**config.mk**
```make
export PLATFORM = ihp-sg13g2
export DESIGN_NAME = issue_unit
export DESIGN_NICKNAME = d
export VERILOG_FILES = /design/src/rtl/issue_unit.sv
export SDC_FILE = /design/constraint.sdc
export NUM_CORES = 1
export LEC_CHECK = 0
export ABC_AREA = 1
export BUFFER_PORTS_ARGS = -buffer_cell sg13g2_buf_2
export CORE_MARGIN = 18
export CORE_UTILIZATION = 34
export CTS_BUF_LIST = sg13g2_buf_8
export DETAILED_ROUTE_END_ITERATION = 7
export PLACE_DENSITY = 0.46
export SLEW_MARGIN = 25
export SYNTH_ARGS = -nofsm -noshare
export SYNTH_HDL_FRONTEND = slang
export SYNTH_SLANG_ARGS = --single-unit
```
**constraint.sdc**
```tcl
create_clock -name clock -period 2.18 [get_ports clock]
set_input_delay 0.436 -clock clock [delete_from_list [all_inputs] [get_ports clock]]
set_output_delay 0.436 -clock clock [all_outputs]
set_load 0.02 [all_outputs]
```
**src/rtl/issue_unit.sv**
```systemverilog
// Tomasulo issue stage: decodes one queued instruction per cycle, allocates an RS tag,
// reads operands through the RAT (with same-cycle CDB bypass) and registers one issue record.
module issue_unit #(
  parameter int ADD_RS = 3,
  parameter int MUL_RS = 2
) (
  input  logic        clock,
  input  logic        reset_n,
  input  logic [15:0] q_data,
  input  logic        q_valid,
  output logic        q_read,
  output logic        iss_valid,
  output logic [2:0]  iss_tag,
  output logic [2:0]  iss_op,
  output logic [15:0] iss_vj,
  output logic [15:0] iss_vk,
  output logic [2:0]  iss_qj,
  output logic [2:0]  iss_qk,
  output logic        stall,
  input  logic        cdb_valid,
  input  logic [2:0]  cdb_tag,
  input  logic [15:0] cdb_data
);

  localparam int NTAG = ADD_RS + MUL_RS;

  logic [15:4]   ir_reg;
  logic          ir_valid_reg;
  logic [NTAG:1] busy_reg;
  logic [2:0]    rat_reg  [8];
  logic [15:0]   regs_reg [8];

  // The low nibble of the instruction word carries no information.
  logic unused_low;
  assign unused_low = ^q_data[3:0];

  logic [2:0] ir_op, ir_rd;
  logic [2:0] src [2];
  logic       is_nop, is_mul;

  assign ir_op  = ir_reg[15:13];
  assign ir_rd  = ir_reg[12:10];
  assign src[0] = ir_reg[9:7];
  assign src[1] = ir_reg[6:4];
  assign is_nop = ir_op[2];
  assign is_mul = ir_op[1];

  logic       free_found;
  logic [2:0] free_tag;

  // Descending scan so the lowest free tag of the class is the one left standing.
  always_comb begin
    free_found = 1'b0;
    free_tag   = 3'd0;
    for (int t = NTAG; t >= 1; t--) begin
      if (((t > ADD_RS) == is_mul) && !busy_reg[t]) begin
        free_found = 1'b1;
        free_tag   = 3'(t);
      end
    end
  end

  logic issue_now, issue_rs, accept, cdb_hit;

  assign issue_now = ir_valid_reg & (is_nop | free_found);
  assign issue_rs  = issue_now & ~is_nop;
  assign stall     = ir_valid_reg & ~is_nop & ~free_found;
  assign q_read    = ~ir_valid_reg | issue_now;
  assign accept    = q_read & q_valid;
  assign cdb_hit   = cdb_valid & (cdb_tag != 3'd0);

  logic [15:0] op_v [2];
  logic [2:0]  op_q [2];

  genvar gi;
  generate
    for (gi = 0; gi < 2; gi++) begin : g_opnd
      logic [2:0] producer;
      always_comb begin
        producer = rat_reg[src[gi]];
        op_v[gi] = 16'd0;
        op_q[gi] = producer;
        if (producer == 3'd0) begin
          op_v[gi] = regs_reg[src[gi]];
        end else if (cdb_valid && cdb_tag == producer) begin
          op_v[gi] = cdb_data;
          op_q[gi] = 3'd0;
        end
      end
    end
  endgenerate

  always_ff @(posedge clock or negedge reset_n) begin
    if (!reset_n) begin
      ir_reg       <= '0;
      ir_valid_reg <= 1'b0;
      busy_reg     <= '0;
      for (int i = 0; i < 8; i++) begin
        rat_reg[i]  <= 3'd0;
        regs_reg[i] <= 16'(i);
      end
      iss_valid <= 1'b0;
      iss_tag   <= 3'd0;
      iss_op    <= 3'd0;
      iss_vj    <= 16'd0;
      iss_vk    <= 16'd0;
      iss_qj    <= 3'd0;
      iss_qk    <= 3'd0;
    end else begin
      if (accept) begin
        ir_reg       <= q_data[15:4];
        ir_valid_reg <= 1'b1;
      end else if (issue_now) begin
        ir_valid_reg <= 1'b0;
      end

      iss_valid <= issue_rs;
      if (issue_rs) begin
        iss_tag <= free_tag;
        iss_op  <= ir_op;
        iss_vj  <= op_v[0];
        iss_qj  <= op_q[0];
        iss_vk  <= op_v[1];
        iss_qk  <= op_q[1];
      end

      // Allocation comes after the CDB clear so a set always wins on the same tag.
      for (int t = 1; t <= NTAG; t++) begin
        if (cdb_hit && cdb_tag == 3'(t)) busy_reg[t] <= 1'b0;
        if (issue_rs && free_tag == 3'(t)) busy_reg[t] <= 1'b1;
      end

      for (int r = 0; r < 8; r++) begin
        if (cdb_hit && rat_reg[r] == cdb_tag) begin
          regs_reg[r] <= cdb_data;
          rat_reg[r]  <= 3'd0;
        end
      end
      if (issue_rs) rat_reg[ir_rd] <= free_tag;
    end
  end

endmodule

```
==> results.tsv, run 1 <==
metric	value	unit
clock root buffer	buf_8	
Antenna Nets Post-Route	0	
Mean Syn Cell Area	14.6	µm²
max-cap violation count	0	
Post-Syn Area	22400	µm²
Critical Path RT	2.34	ns
post-route minimum period	1.88	ns
R2R depth	10	
final worst slack	0.300	ns
Yosys top cell by area	dfrbpq_1	
placed cell count	1725	
crit path kind	reg -> reg	
DR pass1 iterations	4	
global-route wire length before repair	85300	µm
initial core utilization	0.345	
reg-to-reg endpoint	iss_vk[0]	
Area contributors post-synth	dfrbpq_1 47%, o21ai_1 12%, a21oi_1 9.9%	
NumNets Final	1798	
# Taps	0	
P&R area growth vs syn	8.16	%
share of cells above drive strength 1	0.137	
RSZ-0062 raised after global routing	no	
initial antenna violation count	0	
Yosys reg bits	215	
CTS tree	built	
P_sw	4.89	mW
Syn Nets	1571	
gr usage total	0.0867	
Layout Cells excl Fill	1759	
H-tree depth	2	
Worst setup SP type	flop	
dpl hpwl	44800	µm
fill count	4330	
Worst Min Path Start	iss_op[2]	
Hold Worst Slack	0.279	ns
Synth Flop Type	dfrbpq_1	
leakage	2630	nW
Critical Path AT	2.04	ns
CTS resizes	0	
Gate power share	0.311	
Die Wd	293	µm
Synth cell types	32	
Worst setup EP type	flop	
Metal4 wire len	1780	µm
Total Power	15.5	mW
Port Buffers	81	
routed length per instance	32.3	µm
status	complete, no violations	
max reg flops	128	
Final Max Tran Viols	0	
reg-to-reg slack, setup	0.30	ns
clk_skew	0.0114	ns
sequential share of power	0.550	
worst slew pin tran	0.345	ns
wire length on Metal2	30900	µm
gr ovfl total	0	
Metal3 WL post-DR	24100	µm
Area after DPL	23400	µm²
most numerous cell in the Yosys netlist	o21ai_1	
sequential area share after synthesis	0.470	
Reg clk slew, reported paths	0.03	ns
Max-slew headroom	0.862	
Post-Synthesis Cells	1532	
most frequent cells after synthesis	291 x o21ai_1, 244 x a21oi_1, 221 x nand2_1	
Place WS	0.324	ns
# hold bufs at CTS	0	
Hold EP	iss_op[2]	
IO Pins	86	
Max Buffers Root-to-Sink	3	
Post-CTS Setup Repair Bufs	0	
total CTS buffers	32	
hold path depth	1	
GP Congestion	0.478	
Sw Ratio	0.316	
DR vias/cell	6.49	
vias in the first global route	11412	
clock share of power	0.139	
Total Wirelength	56800	µm
core box area	64900	µm²
CP Max Fanout	8	
final hold vios	0	
Die Y-Extent	293	µm
largest net degree at the start of global routing	9	
worst skew pair latency	0.28	ns
pins over their fanout limit	0	
FMAX	0.532	GHz
ANT cells	0	
Finished Core Util	0.373	
Setup TNS	0	ns
worst hold path class	reg -> reg	
Cell Pwr Density	640	nW/µm²
VDD IR max	0.00900	V
drt initial violations	654	
share of the synthesized area in the top cell type	0.470	
DRC Markers	0	
Clock Sinks	215	
Via Count	11423	
Final Cell Area	24200	µm²
final setup vio count	0	
Synth warnings	1	
crit share post-route	0.862	
worst r2r src	ir_reg[6]	
# rows	67	
Int Pwr	10.6	mW
die area	85600	µm²
## cell type report
type	count	area (µm²)	area share
Sequential cell	215	10500	0.435
Multi-Input combinational cell	1064	9400	0.388
Timing Repair Buffer	318	2680	0.111
Inverter	128	820	0.0339
Clock buffer	33	778	0.0321
Clock inverter	1	5.44	0.000225
## cells by family after synthesis
kind of cell    share of synthesized area
mux                               0.00324
simple gates                        0.175
compound gates                      0.238
xor+xnor                          0.00389
flops                               0.470
buf+inv                             0.110
## critical path, cell delays in order (launching register included)
cell and delay [ns]:
dfrbpq_1 0.35, buf_1 0.24, buf_2 0.20, buf_2 0.18, buf_1 0.20, a21oi_1 0.11
o21ai_1 0.05, a21oi_1 0.08, or2_1 0.17, a21oi_1 0.10, a21oi_1 0.07
## how the worst max path moves through the flow
stage | slack, ns | startpoint | to | depth (start not counted)
after floorplan | 0.88 | cdb_tag[1] | regs_reg[115] | 8
after global placement | 0.33 | ir_reg[6] | iss_vk[0] | 10
after detailed placement | 0.32 | ir_reg[9] | iss_vj[9] | 13
after CTS | 0.32 | ir_reg[6] | iss_vk[0] | 10
after global routing | 0.14 | ir_reg[9] | iss_vj[9] | 11
final | 0.30 | ir_reg[6] | iss_vk[0] | 10
## power by group through the flow
stage / Clock (mW) / Combinational [mW] / Sequential (mW)
2_1_floorplan: 0 / 3.22 / 8.53
3_3_place_gp: 0 / 4.78 / 8.57
3_5_place_dp: 0 / 4.83 / 8.58
4_1_cts: 2.18 / 4.85 / 8.54
5_1_grt: 2.32 / 5.45 / 8.69
6_report: 2.15 / 4.81 / 8.52
## cell usage in the layout, fill, tap and decap left out, drive strengths merged
| cell type | count |
|---|---|
| a221oi | 1 |
| o21ai | 291 |
| nand2 | 238 |
| nor3 | 1 |
| xnor2 | 6 |
| dfrbpq | 215 |
| nor2 | 98 |
| nor4 | 5 |
| nand2b | 3 |
| buf | 351 |
| a22oi | 20 |
| nand3b | 2 |
| or2 | 30 |
| nand3 | 94 |
| mux2 | 4 |
| nand4 | 7 |
| nor2b | 3 |
| a21oi | 261 |
| inv | 129 |
## metal layers
layer | GRT usage | vias up | part of all wire
Metal1 | - | 5790 | -
Metal2 | 0.220 | 5377 | 0.55
Metal3 | 0.132 | 256 | 0.42
Metal4 | 0.00375 | 0 | 0.031
Metal5 | 0 | - | 0
Note: power is estimated with default switching activity, not from simulation.
==> inputs of run 2 (changes only) <==
Settings changed: MAX_ROUTING_LAYER set to Metal4.
==> results.tsv, run 2 (synthesis results as in run 1) <==
metric	value	unit
status	complete, no violations	
Max-slew headroom	0.867	
crit path kind	reg -> reg	
fill count	4330	
P&R area growth vs syn	8.16	%
DR vias/cell	6.48	
gr usage total	0.120	
final hold vios	0	
Final Cell Area	24200	µm²
final setup vio count	0	
pins over their fanout limit	0	
gr ovfl total	0	
# rows	67	
Critical Path Start	ir_reg[6]	
Layout Cells excl Fill	1759	
Worst Min Path Start	iss_op[2]	
crit share post-route	0.857	
worst skew pair latency	0.29	ns
Max Buffers Root-to-Sink	3	
leakage	2630	nW
H-tree depth	2	
Port Buffers	81	
# Taps	0	
global-route wire length before repair	85500	µm
# hold bufs at CTS	0	
Final Max Tran Viols	0	
Via Count	11396	
initial antenna violation count	0	
initial core utilization	0.345	
Area after DPL	23400	µm²
CP Max Fanout	8	
Die Wd	293	µm
die area	85600	µm²
VDD IR max	0.00896	V
total CTS buffers	32	
Critical Path AT	2.02	ns
Reg clk slew, reported paths	0.03	ns
Finished Core Util	0.373	
max-cap violation count	0	
reg-to-reg endpoint	iss_vk[0]	
Hold EP	iss_op[2]	
Worst setup EP type	flop	
Post-CTS Setup Repair Bufs	0	
vias in the first global route	11474	
post-route minimum period	1.87	ns
core box area	64900	µm²
worst slew pin tran	0.335	ns
worst hold path class	reg -> reg	
Antenna Nets Post-Route	0	
IO Pins	86	
R2R depth	10	
Cell Pwr Density	639	nW/µm²
GP Congestion	0.591	
Worst setup SP type	flop	
Metal4 wire len	2020	µm
NumNets Final	1798	
hold path depth	1	
clk_skew	0.0139	ns
RSZ-0062 raised after global routing	no	
reg-to-reg slack, setup	0.31	ns
DR pass1 iterations	4	
most common cell after layout, fill and taps aside	o21ai_1	
wire length on Metal2	30800	µm
worst r2r src	ir_reg[6]	
FMAX	0.535	GHz
Total Wirelength	56700	µm
dpl hpwl	44800	µm
Setup TNS	0	ns
DRC Markers	0	
max reg flops	128	
Clock Sinks	215	
CTS resizes	0	
drt initial violations	617	
Total Power	15.5	mW
clock root buffer	buf_8	
Critical Path RT	2.34	ns
ANT cells	0	
Metal3 WL post-DR	23900	µm
most frequent cells in the layout	291 x o21ai_1, 244 x a21oi_1, 221 x nand2_1, 215 x dfrbpq_1, 188 x buf_1	
routed length per instance	32.3	µm
CTS tree	built	
placed cell count	1725	
share of cells above drive strength 1	0.137	
largest net degree at the start of global routing	9	
Die Y-Extent	293	µm
run 2: final cells by class:
type                    instances  area (µm²)  share of cell area
clock inverters                 1        5.44            0.000225
inverters                     128         820              0.0339
repair buffers                318        2680               0.111
multi-input cells            1064        9400               0.388
flip-flops and latches        215       10500               0.435
clock buffers                  33         778              0.0321
run 2: how the worst max path moves through the flow:
| stage | slack, ns | cells after the start | end |
|---|---|---|---|
| 2_1_floorplan | 0.88 | 8 | regs_reg[115] |
| 3_3_place_gp | 0.33 | 10 | iss_vk[0] |
| 3_5_place_dp | 0.32 | 13 | iss_vj[9] |
| 4_1_cts | 0.32 | 10 | iss_vk[0] |
| 5_1_grt | 0.14 | 11 | iss_vj[9] |
| 6_report | 0.31 | 10 | iss_vk[0] |
run 2: worst max-delay path: stages, from the launching register on:
cell and delay (ns):
dfrbpq_1 0.36, buf_1 0.24, buf_2 0.19, buf_2 0.17, buf_1 0.20, a21oi_1 0.11
o21ai_1 0.05, a21oi_1 0.08, or2_1 0.17, a21oi_1 0.10, a21oi_1 0.07
run 2: routing by layer:
metal / track usage / share of wire
Metal2: 0.221 / 0.54
Metal3: 0.132 / 0.42
Metal4: 0.00375 / 0.036
Metal5: - / 0
run 2: power by group:
group	internal (mW)	switching [mW]
Sequential	7.74	0.784
Clock	1.12	1.03
Combinational	1.74	3.06
Total	10.6	4.88
run 2: through the flow:
step | hold slack [ns] | worst slack [ns]
after floorplan | 0.268 | 0.879
after global placement | 0.265 | 0.328
after detailed placement | 0.269 | 0.324
after CTS | 0.280 | 0.316
after global routing | 0.295 | 0.138
final | 0.279 | 0.312
==> inputs of run 3 (changes only) <==
Settings changed: ABC_AREA 1 to 0, CORE_MARGIN 18 to unset, CTS_BUF_LIST sg13g2_buf_8 to sg13g2_buf_8 sg13g2_buf_16, PLACE_DENSITY 0.46 to 0.47.
==> results.tsv, run 3 <==
metric	value	unit
Critical Path RT	2.35	ns
area of the multi-input gates	8680	µm²
CP Cell Sequence	buf_8, mux2_1, mux4_1, xnor2_1, nand4_1, or2_1, buf_2, o21ai_1	
Syn Nets	878	
Total Power	16.1	mW
Mean Syn Cell Area	24.1	µm²
CP Buf/Inv Count	2	
dpl hpwl	31500	µm
GP Congestion	0.606	
Total Wirelength	42400	µm
crit path kind	reg -> reg	
Yosys reg bits	215	
worst hold path class	reg -> reg	
Clock Sinks	215	
clk_skew	0.0191	ns
Synth Flop Type	dfrbpq_1	
largest net degree at the start of global routing	9	
share of cells above drive strength 1	0.155	
global-route wire length before repair	63100	µm
Post-CTS Setup Repair Bufs	0	
most frequent cells in the layout	215 x dfrbpq_1, 193 x mux2_1, 106 x buf_2, 98 x buf_1, 72 x mux4_1	
Synth warnings	1	
Cell Pwr Density	708	nW/µm²
ANT cells	0	
status	complete, no violations	
# rows	64	
Die Y-Extent	279	µm
Yosys top cell by area	dfrbpq_1	
Setup TNS	0	ns
die area	77800	µm²
CTS tree	built	
delay-heaviest family, CP	simple AND/OR/NAND/NOR gates	
Port Buffers	81	
VDD IR max	0.00725	V
Worst setup EP type	flop	
initial antenna violation count	0	
pins over their fanout limit	0	
Hold Worst Slack	0.269	ns
DR vias/cell	6.93	
routed length per instance	42.3	µm
most common cell after layout, fill and taps aside	dfrbpq_1	
Final Max Tran Viols	0	
max reg flops	128	
initial core utilization	0.344	
vias in the first global route	7948	
total CTS buffers	32	
max-cap violation count	0	
Post-Synthesis Cells	839	
gr usage total	0.0994	
DR pass1 iterations	4	
core box area	58900	µm²
Register Area	10500	µm²
Critical Path Slowest Stage Cell	or2_1	
# hold bufs at CTS	0	
Max Buffers Root-to-Sink	3	
share of the synthesized area in the top cell type	0.521	
drt initial violations	243	
worst slew pin tran	0.577	ns
Die Wd	279	µm
worst skew pair latency	0.31	ns
Post-Syn Area	20200	µm²
# Taps	0	
clock root buffer	buf_8	
Critical Path AT	2.12	ns
P&R area growth vs syn	12.4	%
CP Max Fanout	6	
Reg clk slew, reported paths	0.03	ns
Synth cell types	29	
most frequent cells after synthesis	215 x dfrbpq_1, 193 x mux2_1, 72 x mux4_1	
gr ovfl total	0	
post-route minimum period	1.94	ns
leakage	2420	nW
RSZ-0062 raised after global routing	no	
Max-slew headroom	0.770	
most numerous cell in the Yosys netlist	dfrbpq_1	
sequential area share after synthesis	0.521	
H-tree depth	2	
final setup vio count	0	
CP max stage delay	0.31	ns
crit share post-route	0.891	
FMAX	0.515	GHz
final hold vios	0	
IO Pins	86	
CTS resizes	0	
Worst setup SP type	flop	
DRC Markers	0	
fill count	3524	
Antenna Nets Post-Route	0	
Via Count	6955	
Area contributors post-synth	dfrbpq_1 52%, mux2_1 17%, mux4_1 14%	
NumNets Final	1042	
run 3: changes by cell type in the layout (fill, tap and decap cells not counted), sizes merged, moves of 24 or more:
| cell | before | now |
|---|---|---|
| nand2 | 238 | 17 |
| nor2 | 98 | 8 |
| buf | 351 | 250 |
| o21ai | 291 | 59 |
| nor2b | 3 | 29 |
| nand3 | 94 | 13 |
| mux2 | 4 | 195 |
| a21oi | 261 | 11 |
| mux4 | 0 | 72 |
| inv | 129 | 34 |
| or2 | 30 | 1 |
| xor2 | 0 | 24 |
run 3: power breakdown:
part           internal [mW]  switching (mW)  total [mW]
Combinational           2.55            1.75        4.31
Clock                   2.02            1.16        3.19
Sequential              7.75           0.854        8.60
Total                   12.3            3.76        16.1
run 3: cell families (layout without fill, tap and decap cells):
kind of cell           Yosys count  in the layout  synth area share
buffers and inverters          120            284            0.0500
multiplexers                   267            267             0.311
XOR/XNOR                        30             30            0.0215
flip-flops                     215            215             0.521
AND/OR/NAND/NOR                102            102            0.0466
AO/OA/AOI/OAI                  105            105            0.0503
run 3: path summary, 6_finish.rpt:
check	slack, ns	endpoint	start	cells after the start
min	0.27	iss_op[2]	iss_op[2]	1
max reg2reg	0.24	iss_vj[12]	ir_reg[9]	8
min reg2reg	0.27	iss_op[2]	iss_op[2]	1
max	0.24	iss_vj[12]	ir_reg[9]	8
max in group asynchronous	1.12	iss_vk[10]	reset_n	4
min in group asynchronous	0.51	busy_reg[3]	reset_n	2
run 3: per-stage QoR:
step	instance area [µm²]	std cells	util	setup WS [ns]
after CTS	22700	1003	0.386	0.247
after global routing	22700	1003	0.386	0.107
after floorplan	20200	839	-	0.552
after detailed placement	21300	969	0.363	0.120
after global placement	21300	969	0.363	0.0817
final	22700	1003	0.386	0.237
run 3: cell type report:
cell class,count,share of cell area
Clock buffer,33,0.0610
Clock inverter,1,0.000239
Inverter,33,0.00790
Multi-Input combinational cell,504,0.382
Sequential cell,215,0.463
Timing Repair Buffer,217,0.0859
run 3: worst register-to-register path, stage by stage, from the launching register on:
cell	delay, ns
dfrbpq_1	0.29
buf_8	0.15
mux2_1	0.16
mux4_1	0.27
xnor2_1	0.11
nand4_1	0.21
or2_1	0.31
buf_2	0.20
o21ai_1	0.10
run 3: routing by layer:
metal	part of all wire	vias to the layer above	wire [µm]	GRT usage
Metal5	0	-	0	-
Metal4	0.0063	0	266	0.00266
Metal1	-	3644	-	-
Metal2	0.53	3277	22600	0.169
Metal3	0.46	34	19600	0.121
